--- config.mk ---
export PLATFORM = asap7
export DESIGN_NAME = sigmoid_pwl_pipe
export DESIGN_NICKNAME = d
export VERILOG_FILES = /design/src/rtl/sigmoid_pwl_pipe.sv
export SDC_FILE = /design/constraint.sdc
export NUM_CORES = 1
export LEC_CHECK = 0
export ABC_CLOCK_PERIOD_IN_PS = 323
export BUFFER_PORTS_ARGS = -buffer_cell BUFx4_ASAP7_75t_R
export CORE_MARGIN = 2
export CORE_UTILIZATION = 54
export CORNER = BC
export DETAILED_ROUTE_END_ITERATION = 8
export GPL_ROUTABILITY_DRIVEN = 0
export PLACE_DENSITY = 0.87
export SYNTH_ARGS = -nofsm -noshare
export SYNTH_HDL_FRONTEND = slang
export SYNTH_SLANG_ARGS = --single-unit
--- constraint.sdc ---
# times in ps, capacitances in fF
create_clock -name clk -period 323 [get_ports clk]
set_input_delay 32.3 -clock clk [delete_from_list [all_inputs] [get_ports clk]]
set_output_delay 32.3 -clock clk [all_outputs]
set_load 1 [all_outputs]
--- src/rtl/sigmoid_pwl_pipe.sv ---
// Three-stage streaming piecewise-linear sigmoid/tanh unit with valid/ready flow control.
// S1 folds the sign and selects a segment, S2 evaluates the shift-add segment, S3 applies sign/mode.
module sigmoid_pwl_pipe #(
  parameter int DATA_W   = 32,
  parameter int FRAC_W   = 24,
  parameter int OUT_W    = 16,
  parameter int OUT_FRAC = 14,
  parameter int TAG_W    = 8
) (
  input  logic              clk,
  input  logic              rst,
  input  logic              in_valid,
  output logic              in_ready,
  input  logic [DATA_W-1:0] in_data,
  input  logic              in_mode,
  input  logic [TAG_W-1:0]  in_tag,
  output logic              out_valid,
  input  logic              out_ready,
  output logic [OUT_W-1:0]  out_data,
  output logic              out_mode,
  output logic [TAG_W-1:0]  out_tag,
  output logic              busy
);

  localparam int F_W = FRAC_W + 2;
  localparam int R_W = FRAC_W + 3;
  localparam int SH  = FRAC_W - OUT_FRAC;

  localparam logic [DATA_W-1:0] U_ONE   = DATA_W'(1) << FRAC_W;
  localparam logic [DATA_W-1:0] U_2P375 = DATA_W'(19) << (FRAC_W - 3);
  localparam logic [DATA_W-1:0] U_2P5   = DATA_W'(5) << (FRAC_W - 1);
  localparam logic [DATA_W-1:0] U_5     = DATA_W'(5) << FRAC_W;
  localparam logic [DATA_W-1:0] U_MIN   = {1'b1, {(DATA_W-1){1'b0}}};
  localparam logic [DATA_W-1:0] U_MAX   = {1'b0, {(DATA_W-1){1'b1}}};

  localparam logic [F_W-1:0] F_ONE = F_W'(1) << FRAC_W;
  localparam logic [F_W-1:0] F_C0  = F_W'(1) << (FRAC_W - 1);
  localparam logic [F_W-1:0] F_C1  = F_W'(5) << (FRAC_W - 3);
  localparam logic [F_W-1:0] F_C2  = F_W'(27) << (FRAC_W - 5);

  localparam logic signed [R_W-1:0] R_ONE = R_W'(1) << FRAC_W;

  // Magnitude with the most-negative code pinned to the largest positive value,
  // which lands in the flat region for both modes.
  function automatic logic [DATA_W-1:0] abs_sat(input logic signed [DATA_W-1:0] x);
    logic [DATA_W-1:0] ux;
    ux = x;
    if (ux == U_MIN)
      return U_MAX;
    else if (x < 0)
      return DATA_W'(-x);
    else
      return ux;
  endfunction

  function automatic logic [1:0] region_of(input logic [DATA_W-1:0] u);
    if (u < U_ONE)
      return 2'd0;
    else if (u < U_2P375)
      return 2'd1;
    else if (u < U_5)
      return 2'd2;
    else
      return 2'd3;
  endfunction

  function automatic logic [OUT_W-1:0] floor_out(input logic signed [R_W-1:0] r);
    logic signed [R_W-1:0] q;
    q = r >>> SH;
    return OUT_W'(q);
  endfunction

  logic ld_p0, ld_p1, ld_p2;
  logic vld_p0, vld_p1, vld_p2;

  logic              sign_p0, mode_p0;
  logic [TAG_W-1:0]  tag_p0;
  logic [DATA_W-1:0] u_p0;
  logic [1:0]        reg_p0;

  logic              sign_p1, mode_p1;
  logic [TAG_W-1:0]  tag_p1;
  logic [F_W-1:0]    f_p1;

  logic [OUT_W-1:0]  data_p2;
  logic              mode_p2;
  logic [TAG_W-1:0]  tag_p2;

  logic signed [DATA_W-1:0] x_in;
  logic [DATA_W-1:0]        a_in, u_in;
  logic [F_W-1:0]           f_nxt;
  logic signed [R_W-1:0]    fs, t_nxt, r_nxt;

  // A stage loads when empty or when its occupant moves on this cycle.
  assign ld_p2    = !vld_p2 || out_ready;
  assign ld_p1    = !vld_p1 || ld_p2;
  assign ld_p0    = !vld_p0 || ld_p1;
  assign in_ready = ld_p0;

  assign busy      = vld_p0 | vld_p1 | vld_p2;
  assign out_valid = vld_p2;
  assign out_data  = data_p2;
  assign out_mode  = mode_p2;
  assign out_tag   = tag_p2;

  always_ff @(posedge clk) begin
    if (rst) begin
      vld_p0 <= 1'b0;
      vld_p1 <= 1'b0;
      vld_p2 <= 1'b0;
    end else begin
      if (ld_p0) vld_p0 <= in_valid;
      if (ld_p1) vld_p1 <= vld_p0;
      if (ld_p2) vld_p2 <= vld_p1;
    end
  end

  // ---- S1: fold sign, pre-scale for tanh, select segment ----
  always_comb begin
    x_in = $signed(in_data);
    a_in = abs_sat(x_in);
    u_in = a_in;
    if (in_mode)
      u_in = (a_in >= U_2P5) ? U_5 : (a_in << 1);
  end

  always_ff @(posedge clk) begin
    if (ld_p0 && in_valid) begin
      sign_p0 <= in_data[DATA_W-1];
      mode_p0 <= in_mode;
      tag_p0  <= in_tag;
      u_p0    <= u_in;
      reg_p0  <= region_of(u_in);
    end
  end

  // ---- S2: shift-add segment evaluation, truncating shifted-out bits ----
  always_comb begin
    f_nxt = F_ONE;
    case (reg_p0)
      2'd0:    f_nxt = F_W'(u_p0 >> 2) + F_C0;
      2'd1:    f_nxt = F_W'(u_p0 >> 3) + F_C1;
      2'd2:    f_nxt = F_W'(u_p0 >> 5) + F_C2;
      default: f_nxt = F_ONE;
    endcase
  end

  always_ff @(posedge clk) begin
    if (ld_p1 && vld_p0) begin
      sign_p1 <= sign_p0;
      mode_p1 <= mode_p0;
      tag_p1  <= tag_p0;
      f_p1    <= f_nxt;
    end
  end

  // ---- S3: mirror for negative inputs, map to tanh, floor to output format ----
  always_comb begin
    fs    = $signed(R_W'(f_p1));
    t_nxt = (fs <<< 1) - R_ONE;
    if (mode_p1)
      r_nxt = sign_p1 ? -t_nxt : t_nxt;
    else
      r_nxt = sign_p1 ? (R_ONE - fs) : fs;
  end

  always_ff @(posedge clk) begin
    if (rst) begin
      data_p2 <= '0;
      mode_p2 <= 1'b0;
      tag_p2  <= '0;
    end else if (ld_p2 && vld_p1) begin
      data_p2 <= floor_out(r_nxt);
      mode_p2 <= mode_p1;
      tag_p2  <= tag_p1;
    end
  end

endmodule
==> results of run 1 <==
==> registers in the layout, summed over array words and instances, names as in the netlist, 2 cells and up <==
register,count
reg_p0,2
out_tag,8
tag_p1,8
u_p0,29
f_p1,26
out_data,16
tag_p0,8
==> Yosys cell counts, drive strengths merged <==
cell      n  area (um^2)
DFFHQN  105         30.6
AO21     73         6.39
OA211    65         7.58
BUF      62         4.64
AND2     56         4.90
INV      53         2.32
AOI21    47         5.48
XNOR2    40         6.42
OA21     39         3.98
OR3      39         3.41
OR2      37         3.24
NOR2     25         2.19
AND3     22         1.92
NAND2    22         1.92
OAI21    22         2.57
OR4      22         2.25
AOI211   14         2.45
OR5      10         1.17
XOR2      7         1.12
AND4      5        0.510
AO221     5        0.729
AND5      4        0.467
AO22      3        0.394
AO32      3        0.350
AOI22     3        0.437
NOR3      2        0.321
AO31      1        0.233
OA22      1        0.146
OA31      1        0.219
OAI22     1        0.146
==> repair_timing <==
action,CTS,global route
resized for setup,0,0
setup buffers,0,0
endpoints found under the setup margin,0,0
endpoints found under the hold margin,8,0
hold buffers,8,0
==> layout make-up <==
type,instances,area [um^2],area share [%]
Timing Repair Buffer,126,12.0,10.9
Clock buffer,11,1.47,1.33
Tap cell,98,2.86,2.58
Sequential cell,105,30.6,27.7
Multi-Input combinational cell,569,60.9,55.1
Inverter,53,2.32,2.10
Clock inverter,4,0.408,0.369
==> where the power goes <==
part	switching (mW)	internal (mW)	leakage (nW)
Combinational	0.171	0.247	55.1
Sequential	0.0617	0.563	16.3
Clock	0.170	0.126	1.55
Total	0.402	0.935	73.0
==> worst max-delay path: stages <==
cell     delay, ps
BUFx4           16
OR5x1           46
OR4x1           39
OA21x2          23
XOR2x2          20
OR5x1           34
OR5x1           36
BUFx6f          19
AO21x1          18
OA211x2         26
AOI21x1          9
==> kinds of logic (layout without fill, tap and decap cells) <==
group | after synthesis | after routing | synth area share [%]
AOI/OAI and AO/OA | 278 | 278 | 31.6
buffers and inverters | 115 | 194 | 7.06
and+or+nand+nor | 244 | 244 | 22.6
DFF | 105 | 105 | 31.1
xor gates and xnor gates | 47 | 47 | 7.65
==> layer usage <==
layer  part of all wire [%]  routed length (um)
M7                        0                   0
M6                        0                   0
M5                      2.5                  42
M4                      9.5                 161
M3                       47                 804
M2                       41                 692
==> final timing paths <==
check | cells past startpoint | to | from | slack [ps]
hold reg to reg | 1 | f_p1[7]$_SDFFCE_PN0P_ | f_p1[7]$_SDFFCE_PN0P_ | 35
setup reg to reg | 9 | out_data[15]$_SDFFE_PP0P_ | f_p1[0]$_SDFFCE_PN0P_ | 50
hold / removal | 2 | out_valid$_SDFFE_PP0P_ | rst | 1
setup / recovery | 11 | u_p0[3]$_DFFE_PP_ | in_data[4] | 37
==> stage by stage <==
stage	cells	total power, mW	worst slack [ps]	area (um^2)
2_1_floorplan	789	0.989	0.303	98.6
3_3_place_gp	943	1.05	-9.88	108
3_5_place_dp	943	1.06	-12.1	108
4_1_cts	966	1.34	39.9	111
5_1_grt	966	1.37	33.2	111
6_report	966	1.34	37.1	111
==> flow_summary.yaml, run 1 <==
outcome:
  status: "completed"
drt:
  dr.pass1.iters: 4
  remaining_drc_errors: 0
  wl_per_cell_um: 1.76
  via_count: 6990
  wl_um: 1700
  drtIter0Drc: 172
  viasPerCell: 7.24
  antenna_left: 0
clock_network:
  cts-root-buf: "BUFx4"
  clk_path_buf_depth: 2
  htreeDepth: 3
  cts_tree: "built"
  clk_latency_ps: 51
  cts_inserted_buffers: 9
  clock-sinks: 105
  clk_pin_slew_ps: 24
flow_run:
  maxCapViolations: 0
grt:
  grt.busiest_layer: "M2"
  grtUsageTotal_pct: 6.72
  grt_max_degree: 38
  use_m4_pct: 2.29
  grt_use_m3_pct: 13.0
  grt_overflow: 0
  m2_usage_pct: 15.9
  grt_pass1_wl_um: 2870
  first_global_vias: 6428
sta:
  worst_hold_slack_ps: 1.31
  max_freq_ghz: 3.50
  timing.final.hold_violations: 0
  fin_skew_ps: 4.58
  fin_setup_tns_ps: 0
  period_share_pct: 88.5
  finalSetupViolCount: 0
  drv_slew: 0
  fin_crit_ps: 286
  worst_pin_slew_ps: 117
  timing.slew.headroom_pct: 63.4
  rsz0062_at_grt: "false"
floorplanning:
  io_pins: 73
  die_w_um: 17.5
  initial_core_util_pct: 55.4
  core_area_um2: 178
  rows: 49
  die-area_um2: 306
  die-height_um: 17.5
placement:
  dp_hpwl_um: 1360
  port_buffers: 72
cells_and_area:
  layout_commonest_cell: "DFFHQNx1"
  area_growth_pct: 12.3
  n_fill_cell: 866
  final_core_util_pct: 62.2
  nets: 909
  final_cell_mix: "DFFHQNx1, BUFx4, AO21x1"
  num_antenna_cells: 0
  layout-drive-gt1-share_pct: 44.7
worst_setup_path:
  worstSetupPathType: "input port to flip-flop"
  required_ps: 361
  start_kind: "input port"
  critPathMaxFanout: 20
  cp.arrival_ps: 323
  end_kind: "flip-flop"
power_and_ir_drop:
  ir_worst_vdd_mv: 3.98
  leakage_nw: 73.0
  powerDensity_nw_per_um2: 12100
synth:
  ys_types: 32
  synth_area_um2: 98.5
  netlist_instances: 789
  synth_warnings: 1
  synthesis.nets: 834
  synth_seq_area_share_pct: 31.1
  ys_seq_elements: 105
  syn_area_per_cell_um2: 0.125
worst_hold_path:
  hold_path.class: "input port to flip-flop"
No activity file was read; power rests on OpenSTA's default activity.
==> inputs of run 2 (changes only) <==
--- a/config.mk
+++ b/config.mk
@@ -7,12 +7,14 @@
 export LEC_CHECK = 0
 export ABC_CLOCK_PERIOD_IN_PS = 323
 export BUFFER_PORTS_ARGS = -buffer_cell BUFx4_ASAP7_75t_R
+export CELL_PAD_IN_SITES_DETAIL_PLACEMENT = 1
+export CELL_PAD_IN_SITES_GLOBAL_PLACEMENT = 1
 export CORE_MARGIN = 2
-export CORE_UTILIZATION = 54
+export CORE_UTILIZATION = 43
 export CORNER = BC
 export DETAILED_ROUTE_END_ITERATION = 8
 export GPL_ROUTABILITY_DRIVEN = 0
-export PLACE_DENSITY = 0.87
+export PLACE_DENSITY = 0.88
 export SYNTH_ARGS = -nofsm -noshare
 export SYNTH_HDL_FRONTEND = slang
 export SYNTH_SLANG_ARGS = --single-unit
==> run 2 against run 1 <==
Sequential cell count stayed put. Critical path depth is 1 higher. Worst setup slack better by 0.60 ps. Clock power is 11% lower. Largest cell class unchanged.
==> flow_summary.yaml, run 2 (synthesis gave the netlist of run 1 again) <==
outcome:
  status: "completed"
drt:
  dr.pass1.iters: 4
  via_count: 7043
  viasPerCell: 7.18
  wl_per_cell_um: 1.98
  wl_um: 1950
  remaining_drc_errors: 0
  drtIter0Drc: 145
  antenna_left: 0
cells_and_area:
  fin_area_um2: 111
  final_core_util_pct: 49.6
  largest_reg_flops: 29
  regMostFlops: "u_p0"
  layout_commonest_cell: "DFFHQNx1"
  area_growth_pct: 12.7
  n_fill_cell: 1516
  final_cell_mix: "DFFHQNx1, BUFx4, AO21x1"
  nets: 912
  seq_area_um2: 30.6
  num_antenna_cells: 0
  layout-drive-gt1-share_pct: 44.9
  multiInputGateArea_um2: 60.9
floorplanning:
  io_pins: 73
  rows: 55
  die-area_um2: 366
  initial_core_util_pct: 44.0
  die-height_um: 19.1
  die_w_um: 19.1
  core_area_um2: 224
flow_run:
  maxCapViolations: 0
worst_setup_path:
  cpPeakStageDelay_ps: 44
  end_kind: "flip-flop"
  cp.arrival_ps: 323
  worstSetupPathType: "input port to flip-flop"
  worst-r2r-cell-count: 9
  r2r_start: "f_p1[0]$_SDFFCE_PN0P_"
  worstSetupEndpoint: "u_p0[5]$_DFFE_PP_"
  critPathMaxFanout: 16
  rrSetupSlack_ps: 46
  crit_slowest_cell: "OR5x1"
  crit_path_start: "in_data[4]"
  start_kind: "input port"
  required_ps: 360
  cp.depth: 12
  worstReg2RegEnd: "out_data[15]$_SDFFE_PP0P_"
  path_buf_inv: 3
  crit_chain: "BUFx4 > OR5x1 > OR4x1 > BUFx3 > OA21x2 > XOR2x2 > OA211x2 > OR5x1 > BUFx6f > AO21x1 > OA211x2 > AOI21x1"
  crit_family: "simple AND/OR/NAND/NOR gates"
placement:
  dp_hpwl_um: 1560
  port_buffers: 72
  postPlaceCellArea_um2: 109
power_and_ir_drop:
  powerDensity_nw_per_um2: 11800
  ir_worst_vdd_mv: 3.11
  leakage_nw: 73.0
  totalPowerFinal_mw: 1.31
clock_network:
  clk_pin_slew_ps: 21
  cts_tree: "built"
  clk_path_buf_depth: 2
  cts_inserted_buffers: 9
  cts-root-buf: "BUFx4"
  clk_latency_ps: 50
  clock-sinks: 105
  post_cts_resized: 0
  htreeDepth: 3
sta:
  rsz0062_at_grt: "false"
  fin_skew_ps: 3.33
  fin_crit_ps: 285
  timing.slew.headroom_pct: 63.8
  drv_slew: 0
  finalSetupViolCount: 0
  worst_pin_slew_ps: 116
  timing.final.hold_violations: 0
  period_share_pct: 88.3
  max_freq_ghz: 3.50
grt:
  grtUsageTotal_pct: 6.43
  first_global_vias: 6639
  grt_pass1_wl_um: 3210
  grt_overflow: 0
  grt_max_degree: 38
worst_hold_path:
  hold_path.class: "input port to flip-flop"
[run 2: how the worst min path moves through the flow]
stage                                      from                      to  slack, ps  cells past startpoint
after CTS                                   rst  out_valid$_SDFFE_PP0P_        0.7                      2
after floorplan           f_p1[4]$_SDFFCE_PN0P_   f_p1[4]$_SDFFCE_PN0P_         33                      1
after global routing                        rst     vld_p0$_SDFFE_PP0P_       0.08                      2
after detailed placement  f_p1[4]$_SDFFCE_PN0P_   f_p1[4]$_SDFFCE_PN0P_         35                      1
final                                       rst  out_valid$_SDFFE_PP0P_          3                      2
after global placement    f_p1[7]$_SDFFCE_PN0P_   f_p1[7]$_SDFFCE_PN0P_         34                      1
[run 2: timing repair]
| item | 4_1_cts | 5_1_grt |
|---|---|---|
| setup buffers | 0 | 0 |
| hold buffers | 8 | 0 |
| hold endpoints to repair | 8 | 0 |
[run 2: layer usage]
metal  GRT usage (%)  wire length, um
M2              14.8              831
M3              12.6              937
M4              2.09              131
M5              1.84               46
M6                 0                0
M7                 0                0
[run 2: cell type report]
type / instances / share of cell area (%)
multi-input combinational: 569 / 54.9
sequential: 105 / 27.6
timing repair buffer: 129 / 11.1
tap: 110 / 2.89
inverter: 53 / 2.09
clock buffer: 13 / 1.27
clock inverter: 2 / 0.131
[run 2: power breakdown]
group | internal [mW] | leakage [nW] | switching, mW
Sequential | 0.563 | 16.3 | 0.0622
Combinational | 0.248 | 55.5 | 0.174
Clock | 0.106 | 1.19 | 0.157
[run 2: through the flow]
step                      setup slack, ps  TNS [ps]  hold WS [ps]  instances
after floorplan                     0.303         0          33.4        789
after global placement              -8.84     -94.2          34.1        958
after detailed placement            -11.8      -133          34.6        958
after CTS                            41.2         0         0.733        981
after global routing                 33.7         0        0.0755        981
final                                37.7         0          3.30        981
==> inputs of run 3 (changes only) <==
--- a/config.mk
+++ b/config.mk
@@ -5,7 +5,7 @@
 export SDC_FILE = /design/constraint.sdc
 export NUM_CORES = 1
 export LEC_CHECK = 0
-export ABC_CLOCK_PERIOD_IN_PS = 323
+export ABC_CLOCK_PERIOD_IN_PS = 260
 export BUFFER_PORTS_ARGS = -buffer_cell BUFx4_ASAP7_75t_R
 export CELL_PAD_IN_SITES_DETAIL_PLACEMENT = 1
 export CELL_PAD_IN_SITES_GLOBAL_PLACEMENT = 1
==> constraint.sdc (replaced) <==
# times in ps, capacitances in fF
create_clock -name clk -period 260 [get_ports clk]
set_input_delay 26 -clock clk [delete_from_list [all_inputs] [get_ports clk]]
set_output_delay 26 -clock clk [all_outputs]
set_load 1 [all_outputs]
==> run 3 against run 2 <==
The flow now finishes with violations (setup timing). Cell area increased by 6.5%. Highest routed layer unchanged. Sequential power increased by 23%. Final cell count increased by 7.1%. Sequential share of layout area decreased by 1.7 points. Die area unchanged. Power increased by 31%. Non-clock buffer count increased by 69. Global-route usage increased by 0.67 points. Wire length increased by 11%. Clock-buffer cell count unchanged. Critical path depth unchanged.
==> flow_summary.yaml, run 3 (synthesis gave the netlist of run 1 again) <==
grt:
  grt_pass1_wl_um: 3530
  grt_max_degree: 34
  grtUsageTotal_pct: 7.10
  grt_overflow: 0
  first_global_vias: 7288
worst_setup_path:
  end_kind: "flip-flop"
  required_ps: 297
  worst-r2r-cell-count: 9
  cp.arrival_ps: 312
  rrSetupSlack_ps: -0.6
  worstSetupPathType: "input port to flip-flop"
  r2r_start: "f_p1[1]$_SDFFCE_PN0P_"
  critPathMaxFanout: 7
  worstReg2RegEnd: "out_data[15]$_SDFFE_PP0P_"
  start_kind: "input port"
cells_and_area:
  final_cell_mix: "BUFx3, DFFHQNx1, BUFx4"
  largest_reg_flops: 29
  layout-drive-gt1-share_pct: 49.4
  layout_commonest_cell: "BUFx3"
  num_antenna_cells: 0
  regMostFlops: "u_p0"
  area_growth_pct: 20.0
  nets: 981
  final_core_util_pct: 52.8
sta:
  worst_hold_slack_ps: 3.53
  fin_setup_tns_ps: -265
  finalSetupViolCount: 23
  timing.slew.headroom_pct: 64.1
  rsz0062_at_grt: "true"
  worst_pin_slew_ps: 115
  period_share_pct: 106
  max_freq_ghz: 3.63
  fin_skew_ps: 3.69
  fin_crit_ps: 275
  drv_slew: 0
  setup_ws_ps: -15.2
  timing.final.hold_violations: 0
drt:
  wl_m2_um: 859
  remaining_drc_errors: 0
  route.m3.wl_um: 1090
  m4WireLength_um: 161
  dr.pass1.iters: 4
  wl_um: 2160
  antenna_left: 0
  viasPerCell: 7.19
  drtIter0Drc: 164
  via_count: 7555
  wl_per_cell_um: 2.06
clock_network:
  cts_tree: "built"
  clock-sinks: 105
  cts_inserted_buffers: 9
  clk_path_buf_depth: 2
  htreeDepth: 3
  cts-root-buf: "BUFx4"
  clk_latency_ps: 50
  clk_pin_slew_ps: 23
worst_hold_path:
  whs_path_depth: 3
  min-delay-start: "in_tag[7]"
  hold_path.class: "input port to flip-flop"
  hold_path_end: "tag_p0[7]$_DFFE_PP_"
power_and_ir_drop:
  power.switching_mw: 0.514
  seq_power_share_pct: 44.9
  p_sw_share_pct: 29.9
  combPwrFrac_pct: 33.8
  p_int_mw: 1.20
  leakage_nw: 80.9
  ir_worst_vdd_mv: 4.04
  powerDensity_nw_per_um2: 14500
  clockPowerShare_pct: 21.3
flow_run:
  maxCapViolations: 0
floorplanning:
  rows: 55
  core_area_um2: 224
  die_w_um: 19.1
  die-height_um: 19.1
  io_pins: 73
  die-area_um2: 366
  initial_core_util_pct: 44.0
outcome:
  status: "finished with violations"
  violations: "setup timing"
placement:
  port_buffers: 72
  dp_hpwl_um: 1650
==> run 3: changes by cell type in the layout (fill, tap and decap cells not counted), sizes merged <==
| cell | previous run | this run |
|---|---|---|
| BUF | 142 | 211 |
| INV | 55 | 56 |
==> run 3: final cells by class <==
cell class,count,area [um^2]
fillers,1567,106
repair buffers,198,18.8
multi-input cells,569,61.4
well taps,110,3.21
inverters,53,2.32
flip-flops and latches,105,30.6
clock inverters,3,0.248
clock buffers,13,1.62
==> run 3: how the worst max path moves through the flow <==
stage	from	end	depth (start not counted)
3_3_place_gp	in_data[4]	u_p0[3]$_DFFE_PP_	11
4_1_cts	in_data[0]	u_p0[18]$_DFFE_PP_	11
2_1_floorplan	in_data[4]	u_p0[11]$_DFFE_PP_	12
3_5_place_dp	in_data[4]	u_p0[3]$_DFFE_PP_	12
6_report	in_data[4]	u_p0[18]$_DFFE_PP_	12
5_1_grt	in_data[4]	u_p0[18]$_DFFE_PP_	12
==> run 3: per-stage QoR <==
step / area, um^2 / setup slack [ps] / instances / total power [mW]
after detailed placement: 114 / -71.9 / 1015 / 1.36
after global placement: 114 / -68.0 / 1015 / 1.35
after CTS: 118 / -11.2 / 1048 / 1.72
final: 118 / -15.2 / 1051 / 1.72
after global routing: 118 / -16.7 / 1051 / 1.77
after floorplan: 99.0 / -56.4 / 789 / 1.23
==> run 3: worst max-delay path, stage by stage <==
cell     delay, ps
BUFx6f           9
OR5x2           48
OR4x1           38
BUFx3           18
OA21x2          17
XOR2x2          19
OA211x2         23
OR5x1           39
BUFx3           23
BUFx6f          15
OA211x2         23
AOI21x1         10
==> run 3: repair_timing <==
action / 4_1_cts / 5_1_grt
hold buffers: 11 / 0
endpoints found under the setup margin: 20 / 25
pin swaps: 16 / 10
gates resized for setup: 13 / 2
setup buffers: 5 / 3
gates cloned: 1 / 0
endpoints found under the hold margin: 24 / 0
==> run 3: power groups by stage <==
stage | sequential, mW | clock (mW) | combinational (mW)
floorplan | 0.783 | 0 | 0.449
global route | 0.777 | 0.387 | 0.604
CTS | 0.771 | 0.370 | 0.577
finish | 0.771 | 0.366 | 0.580
global placement | 0.791 | 0 | 0.561
detailed placement | 0.794 | 0 | 0.570
==> run 3: per-layer routing <==
layer,share of wire [%],global-route usage [%],vias up
M2,40,15.2,4143
M6,0,0,0
M7,0,0,-
M4,7.5,2.48,38
M3,51,15.1,283
M1,-,-,3091
M5,2.1,1.47,0
